[config.mk]
export PLATFORM = ihp-sg13g2
export DESIGN_NAME = serial_subtractor
export DESIGN_NICKNAME = d
export VERILOG_FILES = /design/src/rtl/serial_subtractor.sv
export SDC_FILE = /design/constraint.sdc
export NUM_CORES = 1
export LEC_CHECK = 0
export ABC_AREA = 1
export ABC_CLOCK_PERIOD_IN_PS = 800
export BUFFER_PORTS_ARGS = -buffer_cell sg13g2_buf_2
export CORE_ASPECT_RATIO = 1.2
export CORE_MARGIN = 18
export CORE_UTILIZATION = 45
export CTS_CLUSTER_DIAMETER = 200
export DETAILED_ROUTE_END_ITERATION = 8
export PLACE_DENSITY = 0.79
export SYNTH_ARGS = -nofsm -noshare
export SYNTH_HDL_FRONTEND = slang
export SYNTH_SLANG_ARGS = --single-unit
[constraint.sdc]
create_clock -name clk -period 0.8 [get_ports clk]
set_clock_uncertainty 0.05 [all_clocks]
set_input_delay 0.12 -clock clk [delete_from_list [all_inputs] [get_ports clk]]
set_output_delay 0.12 -clock clk [all_outputs]
set_load 0.05 [all_outputs]
[src/rtl/serial_subtractor.sv]
// Bit-serial unsigned subtractor: A - B - Bin, one bit per clock, LSB first.
// Parallel operands in, parallel difference and borrow out, start/busy/done handshake.
module serial_subtractor #(
  parameter int WIDTH = 8
) (
  input  logic             clk,
  input  logic             rst,
  input  logic             start,
  input  logic [WIDTH-1:0] a,
  input  logic [WIDTH-1:0] b,
  input  logic             bin,
  output logic             busy,
  output logic             done,
  output logic [WIDTH-1:0] diff,
  output logic             bout
);

  localparam int CW = $clog2(WIDTH);

  typedef enum logic {
    IDLE  = 1'b0,
    SHIFT = 1'b1
  } state_t;

  state_t state;
  state_t state_next;

  logic [CW-1:0]    cnt;
  logic [WIDTH-1:0] sa;
  logic [WIDTH-1:0] sb;
  logic [WIDTH-1:0] sr;
  logic             br;

  logic d;
  logic br_next;
  logic last;

  // Single full-subtractor cell
  assign d       = sa[0] ^ sb[0] ^ br;
  assign br_next = (~sa[0] & sb[0]) | (~sa[0] & br) | (sb[0] & br);
  assign last    = (cnt == CW'(WIDTH - 1));

  always_ff @(posedge clk) begin
    if (rst) state <= IDLE;
    else     state <= state_next;
  end

  always_comb begin
    state_next = state;
    unique case (state)
      IDLE:  if (start) state_next = SHIFT;
      SHIFT: if (last)  state_next = IDLE;
      default: state_next = IDLE;
    endcase
  end

  always_comb begin
    busy = (state == SHIFT);
  end

  always_ff @(posedge clk) begin
    if (rst) begin
      cnt  <= '0;
      sa   <= '0;
      sb   <= '0;
      sr   <= '0;
      br   <= 1'b0;
      done <= 1'b0;
      diff <= '0;
      bout <= 1'b0;
    end else begin
      done <= 1'b0;
      unique case (state)
        IDLE: begin
          if (start) begin
            sa  <= a;
            sb  <= b;
            br  <= bin;
            cnt <= '0;
          end
        end
        SHIFT: begin
          sa  <= {1'b0, sa[WIDTH-1:1]};
          sb  <= {1'b0, sb[WIDTH-1:1]};
          sr  <= {d, sr[WIDTH-1:1]};
          br  <= br_next;
          cnt <= cnt + CW'(1);
          if (last) begin
            diff <= {d, sr[WIDTH-1:1]};
            bout <= br_next;
            done <= 1'b1;
          end
        end
        default: ;
      endcase
    end
  end

endmodule

### After elaboration in Yosys (flattened, before gate mapping)

Index checks and enable logic that the tools add are counted.

| word-level totals | value |
|---|---|
| register bits after elaboration | 39 |
| bits of input ports | 20 |
| output and inout port bits | 11 |
| word-level logic and storage cells | 35 |

| cells by class | value |
|---|---|
| add/subtract/negate cells | 1 |
| equal/unequal tests | 2 |
| multiplexer cells | 12 |
| bitwise gates (word level) | 9 |
| reduce and logical (&&, ||, !) cells | 2 |

Operators by type and width:

| cell | number |
|---|---|
| one-hot mux 8 bit (2 select lines) | 2 |
| two-way mux 8 bit | 2 |
| one-hot mux 3 bit (2 select lines) | 1 |
| two-way mux 1 bit | 4 |
| one-hot mux 1 bit (2 select lines) | 2 |
| adder 3 x 1 -> 3 bit (second input constant) | 1 |
| bitwise AND 1 bit | 3 |
| equality test 3 bit (second input constant) | 1 |
| two-way mux 3 bit | 1 |
| != test 2 bit (second input constant) | 1 |
| NOT 1 bit | 2 |
| OR 1 bit | 2 |
| AND reduction 2 bit | 1 |
| OR reduction 2 bit | 1 |
| XOR 1 bit | 2 |

### Longest topological paths before layout

Gate-level depths: netlist of the first run.

| depth | value |
|---|---|
| depth in word-level cells | 5 |
| mapped depth | 6 |
| gate-level depth less buffers | 5 |

### Least setup slack after synthesis of the first run

OpenSTA, ideal clock, no wires.

| path | value |
|---|---|
| path type | flip-flop to flip-flop |
| start point | register state (netlist: busy) |
| end point | register diff[7] |
| setup time | 0.119 ns |
| arrival time | 0.890 ns |
| required time | 0.631 ns |
| setup slack | -0.259 ns |
| stages on the path, launching flop included | 6 |
| buffers on the path | 1 |
| clock period less this slack | 1.059 ns |
| path through | dfrbpq_1 -> buf_8 -> nand2_2 -> nor3_2 -> nand3_1 -> nand2_1 |

| on the way | value |
|---|---|
| longest elaborated chain between the ends | 1 |

Ends and longest elaborated chain:

| what | line | RTL |
|---|---|---|
| start, declared | 25 | `state_t state;` |
| start signal, assigned | 45 | `else state <= state_next;` |
| AND reduction 2 bit (no source line) | n/a |  |
| end signal, assigned | 89 | `diff <= {d, sr[WIDTH-1:1]};` |
| end, declared | 14 | `output logic [WIDTH-1:0] diff,` |

Every way passes these cells.
A chain may end at the register's enable or synchronous reset.

### Worst setup path in the final report of the first run

| path | value |
|---|---|
| start point | register state (netlist: busy) |
| end point | register sb[6] |

| on the way | value |
|---|---|
| longest elaborated chain between the ends | 2 |
| elaborated cells between the ends (all ways) | 3 |
| classes of those cells | eq/ne: 1; mux: 1; bitwise: 1 |

Ends and longest elaborated chain:

| what | line | RTL |
|---|---|---|
| NOT 1 bit | n/a |  |
| one-hot mux 8 bit (2 select lines) / != test 2 bit (equally long branches) | n/a |  |
| end signal, assigned | 84 | `sb <= {1'b0, sb[WIDTH-1:1]};` |
| end, declared | 30 | `logic [WIDTH-1:0] sb;` |

Several ways; a longest one is shown, not always the timed one.

==> run metrics, run 1 <==
DP HPWL=3830 um; maximum number of pins on one net before global-route repair=9; Worst EP arrival=930 ps; DR vias/cell=5.05; Root Driver=buf_4; Routed WL=5490 um; via count=1459; Critical Path, Cell by Cell=buf_2 -> nor2_2 -> buf_8 -> a22oi_1 -> a21oi_1; Post-Place Cells=258; CP max FO=6; fmax=1140 MHz; Worst setup SP type=flip-flop; cell row count=23; Post-Syn Area per Cell=17.6 um2; CTS tree=done; reg2reg path depth=5; Sw Pwr=0.650 mW; Tcrit/Tclk final=1.10; max_cap viols=0; Worst Setup Slack, final=-78.9 ps; Antenna Cells=0; clock tree buffer depth=2; sequential power share=0.679; fin. max-slew vios=0; Clk pwr share=0.233; Worst Hold Class=in -> reg; commonest non-fill, non-tap cell in the layout=buf_2; sequential fraction of the synthesis area=0.614; vias in the first global route=1368; initial antenna violation count=0; Hold Path Origin=a[6]; top-level port count=31; total grt overflow=0; switch share=0.163; drt wl/cell=19.0 um; status=complete, but fails checks; critical path class=reg -> reg; peak supply drop=6.72 mV; worst path required time=850 ps; Synth warnings=1; Die Wd=111 um; H-tree depth=3; Core ar.=6470 um2; Crit path largest cell delay=200 ps; combinational share of power=0.089; Filler cells=326; failing checks=negative setup slack; PD cells=929 nW/um2; RSZ-0062 raised after global routing=yes; crit end category=flip-flop; Initial Util=0.469; setup violators final=32; Die Area=14000 um2; Clock Latency Late Sink=230 ps; fraction of layout cells with a size suffix above 1=0.291; Metal4 WL post-DR=124 um; pin slew with the least headroom to its limit=146 ps; gp weighted congestion=0.498; Cell Area, Synth=3030 um2; Worst-path clk slew=40 ps; Rel. slew slack=0.942; final setup TNS=-1300 ps; first-pass GRT wire length=8030 um; slowest cell on the critical path=dfrbpq_2; fin crit period=879 ps; minimum hold slack=18.7 ps; WL Metal3=2190 um; Die Y=126 um; residual DRC count=0; CTS Buf Count=9; Iteration-0 DRC Markers=76; P&R area growth vs syn=41.3%; Final #Nets=304; max-fanout violation count=0; Tap Cells=0; Int Pwr=3.33 mW; total track usage=0.0534; reg2reg start=busy; clock sink total=38; FF+latch count, synth=38; Worst Hold Path EP=sa[6]; port bufs=30; Final ANT Viol Nets=0; hold depth=3; most frequent cells in the layout=buf_2, tiehi, dfrbpq_1; Hold Fails Final Rpt=0; FF-to-FF setup slack=-80 ps; R2R Path End=sb[6]; Mapped Cells=172; fin cells=289; synth unique cells=19; drt pass-1 iters=5; Leak=162 nW; Metal2 Wirelength=3170 um
[synthesized netlist by cell type]
library cell   n  area (um2)
o21ai_1       17         154
buf_1          4        29.0
nor2_2         2        21.8
nor3_2         1        16.3
buf_2          2        18.1
a22oi_1       17         184
tiehi          1        7.26
nor3_1         2        18.1
xor2_1         1        14.5
a21oi_1       25         227
dfrbpq_1      38        1860
nor2_1         6        43.5
nand2_2        2        21.8
buf_8          2        47.2
xnor2_1        1        14.5
nand3_1        2        18.1
inv_1         18        98.0
inv_8          1        18.1
nand2_1       30         218
[repair_timing]
action                                  in CTS  in global routing
setup buffers                                6                  4
pin swaps                                    4                  7
gates cloned                                 0                  0
endpoints found under the setup margin      30                 37
gates resized for setup                     18                 27
endpoints found under the hold margin        0                  6
hold buffers                                 0                  6
[layout make-up]
| class | count | area (um2) | area share |
|---|---|---|---|
| Sequential cell | 38 | 1860 | 0.435 |
| Multi-Input combinational cell | 106 | 1010 | 0.236 |
| Timing Repair Buffer | 72 | 829 | 0.194 |
| Tie cell | 38 | 276 | 0.0644 |
| Clock buffer | 14 | 167 | 0.0390 |
| Inverter | 19 | 127 | 0.0296 |
| Clock inverter | 2 | 10.9 | 0.00254 |
[kinds of logic after synthesis]
| family | count (synthesis) | share of synthesized area |
|---|---|---|
| compound gates | 59 | 0.187 |
| xor+xnor | 2 | 0.00958 |
| buf+inv | 27 | 0.0694 |
| flops | 38 | 0.614 |
| other cells | 1 | 0.00239 |
| simple gates | 45 | 0.118 |
[metal layers]
metal	up-vias	share of wire	global-route usage
Metal5	-	0	0
Metal3	30	0.40	0.0764
Metal1	806	-	-
Metal4	0	0.023	0
Metal2	623	0.58	0.147
[how the worst max path moves through the flow]
| stage | startpoint | to | cells past startpoint |
|---|---|---|---|
| after CTS | busy | sa[3] | 5 |
| after floorplan | busy | diff[7] | 5 |
| after global routing | busy | diff[7] | 6 |
| final | busy | sb[6] | 5 |
| after detailed placement | busy | sa[3] | 5 |
| after global placement | busy | diff[3] | 6 |
[state kept, by name, summed over array words and instances, names as in the netlist]
register and flops:
diff 8, sa 8, sb 8, sr 7, cnt 3, bout 1, br 1, busy 1
done 1
[power groups by stage]
stage	combinational (mW)	sequential, mW	clock [mW]
3_3_place_gp	0.229	2.73	0
5_1_grt	0.385	2.71	1.03
6_report	0.352	2.70	0.926
3_5_place_dp	0.237	2.73	0
4_1_cts	0.284	2.70	0.953
2_1_floorplan	0.155	2.73	0
[metrics by stage]
step           utilization  setup slack (ps)  total power, mW  instance area, um2
4_1_cts              0.624             -73.7             3.94                4040
5_1_grt              0.662              -131             4.12                4280
3_5_place_dp         0.573             -68.1             2.97                3710
3_3_place_gp         0.573             -13.2             2.96                3710
2_1_floorplan            -              -136             2.88                3320
6_report             0.662             -78.9             3.98                4280
[critical path, delay by kind of cell, from the launching register on]
family	cells	cell delay (ps)
buf+inv	2	210
flops	1	200
compound gates	2	160
simple gates	1	130
Note: power is estimated with default switching activity, not from simulation.
==> run 2: changes to the inputs <==
--- a/config.mk
+++ b/config.mk
@@ -5,7 +5,6 @@
 export SDC_FILE = /design/constraint.sdc
 export NUM_CORES = 1
 export LEC_CHECK = 0
-export ABC_AREA = 1
 export ABC_CLOCK_PERIOD_IN_PS = 800
 export BUFFER_PORTS_ARGS = -buffer_cell sg13g2_buf_2
 export CORE_ASPECT_RATIO = 1.2
@@ -13,7 +12,7 @@
 export CORE_UTILIZATION = 45
 export CTS_CLUSTER_DIAMETER = 200
 export DETAILED_ROUTE_END_ITERATION = 8
-export PLACE_DENSITY = 0.79
+export PLACE_DENSITY = 0.78
 export SYNTH_ARGS = -nofsm -noshare
 export SYNTH_HDL_FRONTEND = slang
 export SYNTH_SLANG_ARGS = --single-unit
==> run 2 against run 1 <==
Compared with the run above:
- the flow still finishes with violations (negative setup slack)
- first-iteration DRC count is 11% lower
- hold slack improved by 14 ps
- synthesized cell count is 5.8% higher
- cell area up 1.1%
- sequential share of layout area fell by 0.41 points
- power up 1.4%
- die area grew 5.1%
- global-route usage increased by 0.18 points
- largest cell class unchanged
- largest power group unchanged
==> run metrics, run 2 <==
Routed WL=5560 um; R2R Path End=diff[0]; Clock Latency Late Sink=230 ps; Cell Area, Synth=3260 um2; status=complete, but fails checks; design area=4330 um2; most common cell in the synthesized netlist=dfrbpq_1; synth cell count leaders=dfrbpq_1, nand2b_1, nor2_1; Leak=195 nW; Critical Path, Cell by Cell=nand4_1 -> nor2_2 -> buf_2 -> a22oi_1 -> inv_1; CP top delay family=simple AND/OR/NAND/NOR gates; gr busiest metal=Metal2; Sw Pwr=0.659 mW; CTS tree=done; reg2reg path depth=5; combinational share of power=0.099; H-tree depth=3; fmax=1140 MHz; Tap Cells=0; DP HPWL=4200 um; pin slew with the least headroom to its limit=139 ps; commonest non-fill, non-tap cell in the layout=tiehi; Die Area=14700 um2; total grt overflow=0; Post-Syn Area per Cell=17.9 um2; peak supply drop=7.33 mV; Metal4 global-route usage=0; Crit path largest cell delay=200 ps; vias in the first global route=1423; top-level port count=31; Hold Fails Final Rpt=0; DP Worst Slack=-58.6 ps; Initial Util=0.464; Worst setup SP type=flip-flop; synth top area cells=dfrbpq_1, mux2_1, nand2b_1, o21ai_1, nor2_1; crit end category=flip-flop; failing checks=negative setup slack; sequential power share=0.667; Clk pwr share=0.234; sequential fraction of the synthesis area=0.572; Metal3 Use GR=0.0738; CTS Buf Count=9; Die Y=129 um; clock sink total=38; minimum hold slack=32.5 ps; Util after Layout=0.618; Synth Flop Type=dfrbpq_1; Top Registers=diff: 8 flops, sa: 8 flops, sb: 8 flops; initial antenna violation count=0; residual DRC count=0; Synth top area share=0.572; hold_buf cts=0; RSZ-0062 raised after global routing=yes; total track usage=0.0552; maximum number of pins on one net before global-route repair=9; PD cells=931 nW/um2; Synth warnings=1; final setup TNS=-732 ps; most frequent cells in the layout=tiehi, buf_2, dfrbpq_1; FF-to-FF setup slack=-80 ps; Hold Path Origin=rst; Iteration-0 DRC Markers=68; reg2reg start=busy; Tcrit/Tclk final=1.09; hold depth=2; max_cap viols=0; synth unique cells=20; Yosys top cell by area=dfrbpq_1; Worst Setup Slack, final=-75.4 ps; Worst-path clk slew=40 ps; power consumption=4.04 mW; Int Pwr=3.38 mW; Worst EP arrival=940 ps; first-pass GRT wire length=8510 um; Rel. slew slack=0.945; drt wl/cell=19.6 um; P&R area growth vs syn=33.1%; max-fanout violation count=0; port bufs=30; drt pass-1 iters=4; Mapped Cells=182; worst path required time=870 ps; switch share=0.163; cell row count=24; Worst Hold Class=in -> reg; clock tree buffer depth=2; fin crit period=875 ps; Buf/Inv on CP=2; Final #Nets=299; Worst Hold Path EP=sr[5]; Post-Place Cells=264; Core ar.=7010 um2; FF+latch count, synth=38; Root Driver=buf_4; critical path class=reg -> reg; setup violators final=14; Final ANT Viol Nets=0; CP max FO=4; via count=1421; slowest cell on the critical path=dfrbpq_2; fraction of layout cells with a size suffix above 1=0.229; Placed Area=3980 um2; Metal2 usage=0.157; Die Wd=114 um; gp weighted congestion=0.447; fin. max-slew vios=0; DR vias/cell=5.00; fin cells=284; Antenna Cells=0
==> run 2: cell count changes in the layout (fill, tap and decap cells not counted), sizes merged, moves of 7 or more <==
cell,before,now
nand2,32,7
nand2b,0,21
mux2,0,15
a21oi,25,13
nor2,8,20
a22oi,17,8
inv,21,14
nor2b,0,7
==> run 2: routing by layer <==
| metal | part of all wire | vias up | wire [um] |
|---|---|---|---|
| Metal1 | - | 791 | - |
| Metal2 | 0.62 | 615 | 3450 |
| Metal3 | 0.37 | 15 | 2050 |
| Metal4 | 0.012 | 0 | 64 |
| Metal5 | 0 | - | 0 |
==> run 2: area by class of cell <==
cell class,count,area [um2]
fill,363,2680
sequential,38,1870
multi-input combinational,118,1220
timing repair buffer,62,729
tie,38,276
clock buffer,14,167
inverter,12,65.3
clock inverter,2,10.9
==> run 2: how the worst max path moves through the flow <==
stage                 from  endpoint  slack, ps  depth (start not counted)
floorplan             busy      bout       -200                          5
global placement    cnt[1]   diff[4]        -40                          5
detailed placement  cnt[0]   diff[3]        -60                          5
CTS                 cnt[1]   diff[3]        -70                          5
global route        cnt[0]   diff[6]       -160                          5
finish                busy   diff[0]        -80                          5
==> run 2: cell families after synthesis <==
kind of cell,count (synthesis),share of synthesized area
DFF,38,0.572
other,1,0.00223
xor gates and xnor gates,4,0.0178
buffers and inverters,25,0.0563
and+or+nand+nor,61,0.157
AOI/OAI and AO/OA,38,0.111
muxes,15,0.0836
==> run 2: what timing repair did <==
action | CTS | global route
setup buffers | 1 | 4
pin swaps | 8 | 9
setup endpoints to repair | 19 | 33
hold endpoints to repair | 0 | 0
resized for setup | 6 | 20
==> run 2: power groups by stage <==
stage	Clock, mW	Sequential (mW)	Combinational (mW)
floorplan	0	2.72	0.234
global placement	0	2.72	0.341
detailed placement	0	2.72	0.346
CTS	0.972	2.69	0.358
global route	1.06	2.70	0.436
finish	0.943	2.69	0.399
==> run 3: changes to the inputs <==
--- a/config.mk
+++ b/config.mk
@@ -7,7 +7,6 @@
 export LEC_CHECK = 0
 export ABC_CLOCK_PERIOD_IN_PS = 800
 export BUFFER_PORTS_ARGS = -buffer_cell sg13g2_buf_2
-export CORE_ASPECT_RATIO = 1.2
 export CORE_MARGIN = 18
 export CORE_UTILIZATION = 45
 export CTS_CLUSTER_DIAMETER = 200
==> run 3 against run 2 <==
Compared with the run above:
- the run still ends with negative setup slack unresolved
- largest cell class unchanged
- register-to-register slack got worse by 30 ps
- utilization down 0.13 points
- sequential share of layout area did not move
- via count shrank 4.3%
- routed wire length shrank 4.2%
- worst setup slack worse by 28 ps
- sequential cell count is the same
- cell count shrank 1.8%
- combinational power is 4% higher
- non-clock buffer count unchanged
- die area is 0.17% lower
- critical path depth decreased by 1
==> run metrics, run 3 (synthesis results as in run 2) <==
Worst path depth=4; top-level port count=31; Clock Latency Late Sink=220 ps; Worst EP arrival=730 ps; Iteration-0 DRC Markers=26; fin crit period=903 ps; max-fanout violation count=0; H-tree depth=3; Final ANT Viol Nets=0; worst setup path startpoint=busy; reg2reg path depth=5; Antenna Cells=0; DP HPWL=4190 um; Worst-path clk slew=40 ps; Worst setup SP type=flip-flop; CP top delay family=buffers and inverters; Critical Path Most Common Cell=buf_16; pin slew with the least headroom to its limit=171 ps; most frequent cells in the layout=tiehi, dfrbpq_1, buf_2; sequential power share=0.685; P&R area growth vs syn=33.1%; Initial Util=0.463; peak supply drop=5.65 mV; reg2reg start=busy; setup violators final=19; max_cap viols=0; total grt overflow=0; PD cells=908 nW/um2; total track usage=0.0540; Die Wd=121 um; vias in the first global route=1430; clock tree buffer depth=2; RSZ-0062 raised after global routing=yes; first-pass GRT wire length=8410 um; drt pass-1 iters=4; FF-to-FF setup slack=-100 ps; cell row count=22; maximum number of pins on one net before global-route repair=9; status=complete, but fails checks; Post-Place Cells=264; Root Driver=buf_4; Worst Setup Slack, final=-103 ps; fin cells=279; drt wl/cell=19.1 um; power consumption=3.93 mW; Worst Hold Class=in -> reg; Tcrit/Tclk final=1.13; CP endpoint=busy; crit end category=primary output; combinational share of power=0.106; Top Registers=diff: 8 flops, sa: 8 flops, sb: 8 flops; port bufs=30; slowest cell on the critical path=dfrbpq_2; clock sink total=38; R2R Path End=diff[7]; critical path class=reg -> out; Critical Path, Cell by Cell=buf_1 -> buf_8 -> buf_16 -> buf_16; Tap Cells=0; Int Pwr=3.32 mW; fmax=1110 MHz; commonest non-fill, non-tap cell in the layout=tiehi; DR vias/cell=4.87; DP Worst Slack=-71.0 ps; switch share=0.156; worst path required time=630 ps; Sw Pwr=0.614 mW; Util after Layout=0.617; hold_buf cts=0; initial antenna violation count=0; fraction of layout cells with a size suffix above 1=0.233; Die Area=14700 um2; fin. max-slew vios=0; Routed WL=5330 um; final setup TNS=-939 ps; Core ar.=7030 um2; Clk pwr share=0.210; Crit path largest cell delay=200 ps; Filler cells=357; CTS Buf Count=9; residual DRC count=0; gp weighted congestion=0.454; failing checks=negative setup slack; via count=1360; CTS tree=done; Hold Fails Final Rpt=0; Die Y=121 um; Leak=197 nW; CP max FO=8; Rel. slew slack=0.932; Final #Nets=299; Buf/Inv on CP=4
-- run 3: cell types whose count changed in the layout (fill, tap and decap cells not counted), moves of 2 or more --
cell	delta
buf_2	-5
buf_1	-2
buf_8	+2
nor2b_1	-2
nor2b_2	+2
-- run 3: how the worst min path moves through the flow --
stage / start / end / slack (ps) / depth (start not counted)
2_1_floorplan: rst / done / 160 / 1
3_3_place_gp: sr[1] / diff[0] / 240 / 2
4_1_cts: a[7] / sa[7] / 40 / 3
3_5_place_dp: sr[3] / sr[2] / 250 / 2
6_report: a[7] / sa[7] / 40 / 3
5_1_grt: a[7] / sa[7] / 20 / 3
-- run 3: power groups by stage --
stage,sequential (mW),combinational [mW],clock (mW)
floorplan,2.72,0.234,0
global placement,2.72,0.343,0
detailed placement,2.72,0.354,0
CTS,2.69,0.386,0.854
global route,2.70,0.456,0.938
finish,2.69,0.415,0.824
-- run 3: repair_timing --
item                                    CTS  global route
pin swaps                                 5             9
resized for setup                        10            15
endpoints found under the setup margin   24            34
setup buffers                             0             5
-- run 3: worst min-delay path: stages --
cell and delay (ps):
buf_2 60, a21oi_1 70, nor3_1 30
-- run 3: cell type report --
| type | count | area [um2] | area share |
|---|---|---|---|
| clock buffer | 9 | 131 | 0.0302 |
| clock inverter | 2 | 10.9 | 0.00251 |
| timing repair buffer | 62 | 753 | 0.174 |
| inverter | 12 | 65.3 | 0.0151 |
| sequential | 38 | 1870 | 0.431 |
| multi-input combinational | 118 | 1230 | 0.284 |
| tie | 38 | 276 | 0.0637 |
-- run 3: metal layers --
metal,routed length [um],GRT usage
Metal5,0,0
Metal4,75,0
Metal3,2240,0.0847
Metal2,3010,0.138
-- run 3: stage by stage --
| step | hold slack (ps) | cell area (um2) |
|---|---|---|
| after CTS | 35.2 | 4230 |
| final | 43.0 | 4330 |
| after global routing | 20.7 | 4330 |
| after floorplan | 162 | 3530 |
| after detailed placement | 252 | 4000 |
| after global placement | 240 | 4000 |
